===== src/rtl/vga_fb_arbiter.sv =====
// vga_fb_arbiter: shares a single-port frame-buffer RAM between VGA scanout (priority) and a posted-write FIFO.
// Define VGA_FB_ARB_VBLANK_WR_EN to drain writes only outside SCAN (tear-free frames).
module vga_fb_arbiter #(
  parameter int ADDR_W     = 19,
  parameter int DATA_W     = 8,
  parameter int WBUF_DEPTH = 4,
  parameter int FRAME_PIX  = 307200
) (
  input  logic                          clk,
  input  logic                          rst_n,
  input  logic                          en,
  input  logic                          h_de,
  input  logic                          v_de,
  input  logic                          wr_valid,
  output logic                          wr_ready,
  input  logic [ADDR_W-1:0]             wr_addr,
  input  logic [DATA_W-1:0]             wr_data,
  output logic [$clog2(WBUF_DEPTH):0]   wr_level,
  output logic                          mem_en,
  output logic                          mem_we,
  output logic [ADDR_W-1:0]             mem_addr,
  output logic [DATA_W-1:0]             mem_wdata,
  input  logic [DATA_W-1:0]             mem_rdata,
  output logic                          pix_valid,
  output logic [DATA_W-1:0]             pix_data
);
  localparam int PW = $clog2(WBUF_DEPTH);
  localparam int LW = PW + 1;
  typedef enum logic [1:0] {OFF, SCAN, VBLANK} state_t;
  state_t state, nxt;
  logic [ADDR_W-1:0] scan_addr, scan_inc;
  logic [ADDR_W-1:0] fa [WBUF_DEPTH];
  logic [DATA_W-1:0] fd [WBUF_DEPTH];
  logic [PW-1:0] rp, wp;
  logic disp_rd, gate, push, pop, rd_d1;
  assign disp_rd  = en & h_de & v_de;
  assign wr_ready = rst_n & (wr_level != LW'(WBUF_DEPTH));
  assign push     = wr_valid & wr_ready;
  assign pop      = !disp_rd & gate & (wr_level != '0);
  assign scan_inc = (scan_addr == ADDR_W'(FRAME_PIX - 1)) ? '0 : scan_addr + 1'b1;
`ifdef VGA_FB_ARB_VBLANK_WR_EN
  assign gate = (state != SCAN);
`else
  assign gate = 1'b1;
`endif
  always_comb nxt = !en ? OFF : v_de ? SCAN : VBLANK;
  always_ff @(posedge clk) begin
    if (push) begin
      fa[wp] <= wr_addr;
      fd[wp] <= wr_data;
    end
  end
  always_ff @(posedge clk) begin
    if (!rst_n) begin
      state     <= OFF;
      scan_addr <= '0;
      rp        <= '0;
      wp        <= '0;
      wr_level  <= '0;
      mem_en    <= 1'b0;
      mem_we    <= 1'b0;
      mem_addr  <= '0;
      mem_wdata <= '0;
      rd_d1     <= 1'b0;
      pix_valid <= 1'b0;
      pix_data  <= '0;
    end else begin
      state     <= nxt;
      scan_addr <= (nxt != SCAN) ? '0 : disp_rd ? scan_inc : scan_addr;
      wp        <= push ? wp + 1'b1 : wp;
      rp        <= pop ? rp + 1'b1 : rp;
      wr_level  <= wr_level + LW'(push) - LW'(pop);
      mem_en    <= disp_rd | pop;
      mem_we    <= pop;
      mem_addr  <= disp_rd ? scan_addr : fa[rp];
      mem_wdata <= fd[rp];
      rd_d1     <= mem_en & !mem_we;
      pix_valid <= rd_d1;
      pix_data  <= rd_d1 ? mem_rdata : pix_data;
    end
  end
endmodule


===== config.mk =====
export PLATFORM = ihp-sg13g2
export DESIGN_NAME = vga_fb_arbiter
export DESIGN_NICKNAME = d
export VERILOG_FILES = /design/src/rtl/vga_fb_arbiter.sv
export SDC_FILE = /design/constraint.sdc
export NUM_CORES = 1
export LEC_CHECK = 0
export BUFFER_PORTS_ARGS = -buffer_cell sg13g2_buf_2
export CAP_MARGIN = 40
export CORE_ASPECT_RATIO = 0.6
export CORE_MARGIN = 20
export CORE_UTILIZATION = 50
export CTS_BUF_LIST = sg13g2_buf_4 sg13g2_buf_8 sg13g2_buf_16
export CTS_CLUSTER_DIAMETER = 30
export DETAILED_ROUTE_END_ITERATION = 12
export PLACE_DENSITY_LB_ADDON = 0.1
export SLEW_MARGIN = 20
export SYNTH_ARGS = -nofsm -noshare
export SYNTH_HDL_FRONTEND = slang
export SYNTH_SLANG_ARGS = --single-unit

===== constraint.sdc =====
create_clock -name clk -period 3.24 [get_ports clk]
set_input_delay 0.162 -clock clk [delete_from_list [all_inputs] [get_ports clk]]
set_output_delay 0.162 -clock clk [all_outputs]
set_load 0.005 [all_outputs]

### Yosys cells after proc, flatten, opt, wreduce, memory -nomap -nowiden

Memory sizes are Yosys's and may differ from the RTL's. A register that Yosys moved wholly into a read port is not among the register bits.
Index checks and enable logic that the tools add are counted.

| operators by class | value |
|---|---|
| $add $sub $neg | 5 |
| eq/ne operators | 3 |
| muxes and demuxes | 8 |
| bitwise logic cells | 8 |
| reduce and logical (&&, ||, !) cells | 5 |

Operators by type and width:

| operator | number |
|---|---|
| $mux 19 | 2 |
| $add 19x1->19 const B | 1 |
| $eq 19x19->1 const B | 1 |
| $mux 2 | 4 |
| $and 1x1->1 | 6 |
| $add 2x1->2 const B | 2 |
| $add 3x1->3 | 1 |
| $logic_not 1->1 | 3 |
| $ne 3x3->1 const B | 1 |
| $reduce_bool 3->1 | 1 |
| $sub 3x1->3 | 1 |
| $mux 1 | 2 |
| $ne 2x1->1 const B | 1 |
| $reduce_or 2->1 | 1 |
| $not 1->1 | 1 |
| $or 1x1->1 | 1 |

| word-level totals | value |
|---|---|
| bits in registers | 57 |
| RAM bits | 108 |
| input bits | 41 |
| output and inout bits | 42 |
| word-level logic and storage cells | 41 |
| memories kept | 2 |

Memory list:

| memory | depth | width | read ports | clocked after memory_dff | write ports | RTL line | source |
|---|---|---|---|---|---|---|---|
| fa | 4 | 19 | 1 | 1 | 1 | 32 | `logic [ADDR_W-1:0] fa [WBUF_DEPTH];` |
| fd | 4 | 8 | 1 | 1 | 1 | 33 | `logic [DATA_W-1:0] fd [WBUF_DEPTH];` |

### Depth between registers and ports, before layout

Gate-level depths: netlist of run 1.

| logic depth | value |
|---|---|
| depth in word-level cells | 6 |
| gate-level depth with buffers | 7 |
| mapped depth without buffers | 4 |

### Least setup slack after synthesis of run 1

OpenSTA, ideal clock, no wires.

| timing path | value |
|---|---|
| kind | register -> register |
| start point | reg scan_addr[0] |
| end point | reg scan_addr[15] |
| setup time | 127 ps |
| arrival | 978 ps |
| required time | 3113 ps |
| path slack | 2136 ps |
| stages on the path, launching flop included | 8 |
| path buffers | 3 |
| clock period less this slack | 1104 ps |
| path through | dfrbpq_1 nand4_1 buf_4 or4_1 buf_4 buf_16 or4_1 o21ai_1 |

| on the way | value |
|---|---|
| word-level cells in the longest chain between the ends | 2 |
| elaborated cells on any way between the ends | 3 |
| those cells by class | add/sub: 1; eq/ne: 1; mux: 1 |

Ends and longest elaborated chain:

| what | RTL line | source |
|---|---|---|
| from (decl) | 31 | `logic [ADDR_W-1:0] scan_addr, scan_inc;` |
| from (signal assigned) | 69 | `scan_addr <= (nxt != SCAN) ? '0 : disp_rd ? scan_inc : scan_addr;` |
| $add 19x1->19 or $eq 19x19->1 (tied branches) | 40 | `assign scan_inc = (scan_addr == ADDR_W'(FRAME_PIX - 1)) ? '0 : scan_addr + 1'b1;` |
| $mux 19 * | 40 |  |

Mark *: on every way between the ends. The rest lies on a longest branch, timed or not.
A chain may end at the register's enable or synchronous reset.

### Worst setup path in the final report of run 1

| timing path | value |
|---|---|
| start point | reg wr_level[0] |
| end point | mem fa[0][12] |

| on the way | value |
|---|---|
| word-level cells in the longest chain between the ends | 5 |

Ends and longest elaborated chain:

| what | RTL line | source |
|---|---|---|
| from (decl) | 18 | `output logic [$clog2(WBUF_DEPTH):0] wr_level,` |
| from (signal assigned) | 72 | `wr_level <= wr_level + LW'(push) - LW'(pop);` |
| $ne 3x3->1 | 37 | `assign wr_ready = rst_n & (wr_level != LW'(WBUF_DEPTH));` |
| $and 1x1->1 | 37 |  |
| $and 1x1->1 | 38 | `assign push = wr_valid & wr_ready;` |
| $mux 1 | 48 | `if (push) begin` |
| $mux 1 (not written as such) | 49 | `fa[wp] <= wr_addr;` |
| to (decl) | 32 |  |

Every way passes these cells.

==> reports/metrics.cfg, run 1 <==
[outcome]
status=finished, violations left
violations=fanout limit

[layout]
register_area_um2=8570
fillers=1182
multi_input_area_um2=4940
nets=938
diodes=0
syn_to_final_growth_pct=26.3
final_cells=910
final_cell_mix=175 x dfrbpq_1, 175 x tiehi, 110 x mux2_1, 82 x buf_2, 55 x nand2_1
drive_above_1_share_pct=14.8

[die]
die_area_um2=43700
rows=33
die_h_um=170
coreArea_um2=27000
top_level_ports=83
die_x_um=257
initial_utilization_pct=52.3
n_tap_cell=0

[global_route]
grt_start_max_net_pins=17
grt.total_usage_pct=7.63
grt_overflow=0
grt_pass1_vias=5437
antenna_found_initial=0
grt_first_pass_wirelength_mm=38.3

[clocking]
clock_sinks=175
htree_levels=5
max-clock-path-buffers=3
cts-resized-gates=0
clk-insertion-delay-late_ns=0.36
post-cts-setup-buffers=0
cts_root_buf=buf_8
ctsHoldBuffers=19
cts_buffers=49
cts_tree=built
clkTransAtPathRegs_ns=0.03

[worst_setup_path]
crit_path_cell_trace=nor2_2, and2_1, nor4_1, buf_1, mux2_1
crit_arrival_ns=2.07
endpoint_kind=flip-flop
startpoint=wr_level[0]$_SDFF_PN0_
worstPathMaxFanout=8
crit_buf_inv=1
cpPeakStageDelay_ns=0.65
r2r-start=wr_level[0]$_SDFF_PN0_
crit_family=simple AND/OR/NAND/NOR gates
start_kind=flip-flop
crit_type=flip-flop to flip-flop
cpMaxStageDelayCell=nor4_1
worstPathRequired_ns=3.48

[logic_synthesis]
synth_top_area_share_pct=60.8
yosysUniqueCellTypes=32
synth_cells=571
ys_seq_area_share_pct=60.8
ys_warn_count=1
synthTopCellsByArea=dfrbpq_1 61%, mux2_1 14%, mux4_1 7.3%
yosysTopAreaCell=dfrbpq_1
syn_area_um2=14100
avgSynthCellArea_um2=24.7
synth_seq_cells=175

[routing]
post_drt_wl_per_cell_um=27.3
wl_metal3_mm=12.2
dr_total_vias=4985
routed_via_density=5.48
routed_wl_mm=24.8
drc=0
drtIter0Drc=220
dr.pass1.iters=4
wl_metal2_mm=12.4
wl_metal4_um=231
final_antenna_net_count=0

[place]
io_buffers=82
gp_congestion=0.474
dp_hpwl_mm=18.7
dp.cells=823

[job]
drv_cap=0

[timing]
period_minus_slack_ns=1.83
finalSetupViolations=0
grt_setup_unrepaired=false
slew-limit-headroom_pct=67.3
period_share_pct=56.5
hold_viol=0
maxSlewViolCount=0
fanout_violations=1
skew_ns=0.00567
setup-tns-final_ns=0
tightest_slew_ns=0.819
max_clock_freq_ghz=0.546

[hold_path]
min_from=wr_addr[3]
hp-class=input pin to flip-flop

[pwr]
power.leakage_nw=707
p_total_mw=6.56
vdd_drop_max_mv=3.90
power_density_nw_per_um2=368

## power by group
| group | internal, mW | total (mW) | switching [mW] |
|---|---|---|---|
| sequential | 3.43 | 3.57 | 0.142 |
| combinational | 0.503 | 0.801 | 0.299 |
| clock | 1.48 | 2.19 | 0.708 |
## logic make-up (layout without fill, tap and decap cells)
family / after synthesis / after routing / synth area share [%]
multiplexers: 137 / 137 / 21.4
AO/OA/AOI/OAI: 50 / 50 / 3.37
flip-flops: 175 / 175 / 60.8
other: 1 / 175 / 0.0514
buffers and inverters: 52 / 217 / 4.15
AND/OR/NAND/NOR: 140 / 140 / 8.59
XOR/XNOR: 16 / 16 / 1.65
## registers in the layout (all words and copies together), names as in the netlist, 2 cells and up, named ones only
name and cells:
mem_addr 19, mem_wdata 8, pix_data 8, fa 76
wr_level 3, wp 2, fd 32, scan_addr 19
rp 2
## Yosys cell counts
library cell and n:
a21oi_1 36, a21oi_2 2, a221oi_1 2, and2_1 11, and3_1 2, and4_1 1, buf_1 15, buf_16 1
buf_2 10, buf_4 10, buf_8 6, dfrbpq_1 175, inv_1 10, mux2_1 110, mux4_1 27, nand2_1 55
nand2b_1 11, nand3_1 11, nand3b_1 2, nand4_1 4, nor2_1 23, nor2_2 1, nor2b_1 1, nor3_1 7
nor4_1 2, nor4_2 1, o21ai_1 10, or3_1 3, or4_1 5, tiehi 1, xnor2_1 13, xor2_1 3
## metrics by stage
stage / utilization, % / hold slack [ns] / setup WS, ns / instance area, µm²
2_1_floorplan: - / 0.238 / 2.14 / 15400
3_3_place_gp: 58.7 / 0.237 / 1.46 / 15900
3_5_place_dp: 58.7 / 0.240 / 1.40 / 15900
4_1_cts: 65.8 / 0.000216 / 1.37 / 17800
5_1_grt: 66.0 / 0.000107 / 1.25 / 17800
6_report: 66.0 / 0.0203 / 1.41 / 17800
## per-layer routing
layer | up-vias | part of all wire (%) | GRT usage, %
Metal1 | 2678 | - | -
Metal2 | 2250 | 50 | 17.1
Metal3 | 57 | 49 | 13.8
Metal4 | 0 | 0.93 | 0
Metal5 | - | 0 | 0
## layout make-up
cell class | instances | share of cell area (%)
Inverter | 10 | 0.305
Clock buffer | 49 | 8.44
Clock inverter | 15 | 0.458
Multi-Input combinational cell | 343 | 27.7
Tie cell | 175 | 7.13
Timing Repair Buffer | 143 | 7.83
Sequential cell | 175 | 48.1
## final timing paths
kind	slack [ns]	end	depth (start not counted)
worst max-delay path	1.41	fa[0][12]$_DFFE_PP_	5
worst min-delay path	0.02	fa[3][3]$_DFFE_PP_	2
worst max register to register	1.41	fa[0][12]$_DFFE_PP_	5
worst min register to register	0.25	rd_d1$_SDFF_PN0_	1
(Power assumes the default switching activity.)
==> run 2: changes to the inputs <==
==> constraint.sdc (replaced) <==
create_clock -name clk -period 1.6 [get_ports clk]
set_input_delay 0.08 -clock clk [delete_from_list [all_inputs] [get_ports clk]]
set_output_delay 0.08 -clock clk [all_outputs]
set_load 0.005 [all_outputs]
==> reports/metrics.cfg, run 2 (synthesis gave the netlist of run 1 again) <==
[outcome]
status=finished, violations left
violations=fanout limit

[clocking]
cts_tree=built
htree_levels=5
cts_root_buf=buf_8
clock_sinks=175
max-clock-path-buffers=3
clkTransAtPathRegs_ns=0.03
clk-insertion-delay-late_ns=0.36
cts_buffers=49

[pwr]
power_density_nw_per_um2=734
sw_frac_of_total_pct=17.6
power_frac_clock_pct=33.3
seq_power_share_pct=54.2
combinationalPowerShare_pct=12.6
switchingPower_mw=2.34
vdd_drop_max_mv=12.2
p_int_mw=11.0
power.leakage_nw=686

[hold_path]
min_from=v_de
holdPathStages=3
holdPathEnd=scan_addr[9]$_SDFFE_PP0P_
hp-class=input pin to flip-flop

[routing]
final_antenna_net_count=0
dr.pass1.iters=4
routed_wl_mm=24.4
drc=0
post_drt_wl_per_cell_um=26.1
dr_total_vias=4974
drtIter0Drc=197
routed_via_density=5.33

[die]
initial_utilization_pct=52.3
die_x_um=257
die_h_um=170
top_level_ports=83
coreArea_um2=27000
rows=33
n_tap_cell=0
die_area_um2=43700

[worst_setup_path]
r2r_cells=5
crit_type=flip-flop to flip-flop
crit_arrival_ns=1.65
start_kind=flip-flop
endpoint_kind=flip-flop
r2r-end=fa[2][17]$_DFFE_PP_
worstPathMaxFanout=8
r2r_slack_ns=0.19
cpMaxStageDelayCell=nand3b_1
crit_path_cell_trace=nor2_2, a21oi_2, nand3b_1, buf_2, mux2_1
r2r-start=wr_level[1]$_SDFF_PN0_
worstPathRequired_ns=1.84
cpPeakStageDelay_ns=0.38

[timing]
maxSlewViolCount=0
slew-limit-headroom_pct=83.8
skew_ns=0.00384
hold_viol=0
setup_ws_ns=0.190
period_minus_slack_ns=1.41
tightest_slew_ns=0.405
grt_setup_unrepaired=false
period_share_pct=88.1
holdWs_ns=0.0266
fanout_violations=1
finalSetupViolations=0
setup-tns-final_ns=0
max_clock_freq_ghz=0.709

[global_route]
antenna_found_initial=0
grt_overflow=0
grt_start_max_net_pins=17
grt_pass1_vias=5598
grt.total_usage_pct=7.51
grt_first_pass_wirelength_mm=38.0

[layout]
fin_util_pct=67.2
register_area_um2=8570
multi_input_area_um2=4940
nets=961
syn_to_final_growth_pct=28.6
top_regs=fa (76), fd (32)
diodes=0
largest_reg_flops=76
final_cell_mix=175 x dfrbpq_1, 175 x tiehi, 110 x mux2_1, 90 x buf_2, 55 x nand2_1
final_cells=933
drive_above_1_share_pct=15.4
regMostFlops=fa
fillers=1206

[job]
drv_cap=0

[place]
dp_hpwl_mm=18.5
io_buffers=82
pre_cts_slack_ns=0.184
gp_congestion=0.480
dp.cells=831

[run 2: power groups by stage]
stage          logic (mW)  clock network, mW  registers (mW)
2_1_floorplan        1.20                  0            7.16
4_1_cts              1.70               4.47            7.23
3_5_place_dp         1.63                  0            7.28
5_1_grt              1.82               4.65            7.28
6_report             1.68               4.43            7.22
3_3_place_gp         1.61                  0            7.26
[run 2: worst max-delay path by stage]
stage	end	startpoint
after detailed placement	fd[2][4]$_DFFE_PP_	wr_level[1]$_SDFF_PN0_
after floorplan	scan_addr[15]$_SDFFE_PP0P_	scan_addr[0]$_SDFFE_PP0P_
after CTS	fd[2][0]$_DFFE_PP_	wr_level[1]$_SDFF_PN0_
after global placement	fd[2][7]$_DFFE_PP_	wr_level[0]$_SDFF_PN0_
final	fa[2][17]$_DFFE_PP_	wr_level[1]$_SDFF_PN0_
after global routing	fd[2][0]$_DFFE_PP_	wr_level[1]$_SDFF_PN0_
[run 2: per-layer routing]
| metal | routed length, µm | share of wire [%] | global-route usage [%] |
|---|---|---|---|
| Metal5 | 0 | 0 | 0 |
| Metal4 | 140 | 0.57 | 0 |
| Metal3 | 12200 | 50 | 13.4 |
| Metal2 | 12100 | 49 | 17.0 |
[run 2: final cells by class]
class | instances | area share (%)
tie cells | 175 | 7.00
multi-input cells | 343 | 27.2
repair buffers | 166 | 9.48
flip-flops and latches | 175 | 47.2
clock inverters | 15 | 0.450
inverters | 10 | 0.300
clock buffers | 49 | 8.29
[run 2: per-stage QoR]
stage,total power [mW],area (µm²)
finish,13.3,18100
global route,13.8,18100
CTS,13.4,18100
detailed placement,8.90,15900
global placement,8.87,15900
floorplan,8.36,15400
[run 2: what timing repair did]
action / in CTS / in global routing
endpoints found under the hold margin: 120 / 0
resized for setup: 0 / 0
setup buffers: 0 / 0
hold buffers: 38 / 0
[run 2: worst max-delay path: cells and delay by family, from the launching register on]
kind / cells / cell delay (ns)
AO/OA/AOI/OAI: 1 / 0.13
AND/OR/NAND/NOR: 2 / 0.48
flip-flops: 1 / 0.25
buffers and inverters: 1 / 0.26
multiplexers: 1 / 0.17
==> run 3: changes to the inputs <==
--- a/config.mk
+++ b/config.mk
@@ -13,7 +13,7 @@
 export CTS_BUF_LIST = sg13g2_buf_4 sg13g2_buf_8 sg13g2_buf_16
 export CTS_CLUSTER_DIAMETER = 30
 export DETAILED_ROUTE_END_ITERATION = 12
-export PLACE_DENSITY_LB_ADDON = 0.1
+export PLACE_DENSITY = 0.72
 export SLEW_MARGIN = 20
 export SYNTH_ARGS = -nofsm -noshare
 export SYNTH_HDL_FRONTEND = slang
==> reports/metrics.cfg, run 3 (synthesis gave the netlist of run 1 again) <==
[outcome]
status=finished, violations left
violations=fanout limit

[worst_setup_path]
cpMaxStageDelayCell=dfrbpq_1
crit_path_cell_trace=nor2_2, and2_1, nor4_1, buf_2, buf_2, mux2_1
crit_end=fa[0][12]$_DFFE_PP_
r2r_slack_ns=0.28
crit_type=flip-flop to flip-flop
cpPeakStageDelay_ns=0.25
startpoint=wr_level[1]$_SDFF_PN0_
crit_arrival_ns=1.56
endpoint_kind=flip-flop
r2r_cells=6
worstPathRequired_ns=1.85
critPathMostFrequentCell=buf_2
r2r-end=fa[0][12]$_DFFE_PP_
r2r-start=wr_level[1]$_SDFF_PN0_
worstPathMaxFanout=8
start_kind=flip-flop

[global_route]
grt_pass1_vias=5521
grt_overflow=0
antenna_found_initial=0
grt_start_max_net_pins=17
grt.total_usage_pct=7.87
grt_first_pass_wirelength_mm=39.5

[routing]
dr.pass1.iters=4
drc=0
dr_total_vias=5077
final_antenna_net_count=0
routed_via_density=5.43
routed_wl_mm=25.7
post_drt_wl_per_cell_um=27.5
drtIter0Drc=240

[clocking]
cts_root_buf=buf_8
max-clock-path-buffers=3
clkTransAtPathRegs_ns=0.03
post-cts-setup-buffers=0
clock_sinks=175
cts_tree=built
cts_buffers=49
htree_levels=5
clk-insertion-delay-late_ns=0.37

[timing]
setup-tns-final_ns=0
fanout_violations=1
max_clock_freq_ghz=0.759
period_minus_slack_ns=1.32
grt_setup_unrepaired=false
slew-limit-headroom_pct=81.6
tightest_slew_ns=0.461
skew_ns=0.00458
finalSetupViolations=0
maxSlewViolCount=0
hold_viol=0
period_share_pct=82.4

[place]
gp_congestion=0.490
dp_hpwl_mm=19.2
dp.cells=833
io_buffers=82

[layout]
syn_to_final_growth_pct=29.3
final_cell_mix=175 x dfrbpq_1, 175 x tiehi, 110 x mux2_1, 89 x buf_2, 55 x nand2_1
top_regs=fa (76), fd (32)
drive_above_1_share_pct=15.9
nets=963
fillers=1177
largest_reg_flops=76
regMostFlops=fa
diodes=0
final_cells=935

[die]
die_x_um=257
die_area_um2=43700
coreArea_um2=27000
n_tap_cell=0
die_h_um=170
initial_utilization_pct=52.3
top_level_ports=83
rows=33

[pwr]
vdd_drop_max_mv=11.9
power_density_nw_per_um2=733
power.leakage_nw=690

[hold_path]
hp-class=input pin to flip-flop
holdPathStages=3

[job]
drv_cap=0

-- run 3: what timing repair did --
action	4_1_cts	5_1_grt
gates resized for setup	0	0
hold endpoints to repair	120	0
hold buffers	38	0
-- run 3: routing by layer --
layer / vias up / global-route usage [%] / share of wire, % / wire, µm
Metal1: 2719 / - / - / -
Metal5: - / 0 / 0 / 0
Metal2: 2313 / 19.0 / 53 / 13600
Metal3: 45 / 13.1 / 46 / 11900
Metal4: 0 / 0 / 0.60 / 155
-- run 3: through the flow --
step	power (mW)	utilization [%]	hold WS [ns]	instance area, µm²	worst slack (ns)
2_1_floorplan	8.36	-	0.186	15400	0.496
3_3_place_gp	8.88	59.4	0.236	16000	0.308
3_5_place_dp	8.93	59.4	0.244	16000	0.274
4_1_cts	13.4	67.5	0.000325	18200	0.259
5_1_grt	13.8	67.5	0.0230	18200	0.178
6_report	13.4	67.5	0.0201	18200	0.282
-- run 3: area by class of cell --
cell class / count / area [µm²] / share of cell area [%]
inverter: 10 / 54.4 / 0.298
clock inverter: 15 / 81.6 / 0.448
timing repair buffer: 168 / 1810 / 9.94
multi-input combinational: 343 / 4940 / 27.1
clock buffer: 49 / 1500 / 8.25
sequential: 175 / 8570 / 47.0
tie: 175 / 1270 / 6.96
-- run 3: critical path: cells and delay by family, from the launching register on --
kind | cells | cell delay [ns]
muxes | 1 | 0.19
and+or+nand+nor | 3 | 0.34
DFF | 1 | 0.25
buffers and inverters | 2 | 0.41
-- run 3: worst min path at each step --
stage                 startpoint                         end  slack, ns
3_3_place_gp   mem_we$_SDFF_PN0_            rd_d1$_SDFF_PN0_       0.24
3_5_place_dp   mem_we$_SDFF_PN0_            rd_d1$_SDFF_PN0_       0.24
5_1_grt                     v_de  scan_addr[16]$_SDFFE_PP0P_       0.02
2_1_floorplan       mem_rdata[7]    pix_data[7]$_SDFFE_PN0P_       0.19
6_report                    v_de  scan_addr[14]$_SDFFE_PP0P_       0.02
4_1_cts                     v_de  scan_addr[14]$_SDFFE_PP0P_     0.0003
-- run 3: report_power, final --
group	switching [mW]	total [mW]	internal, mW
logic	0.618	1.69	1.07
registers	0.305	7.25	6.95
clock network	1.43	4.42	2.99
total	2.35	13.4	11.0
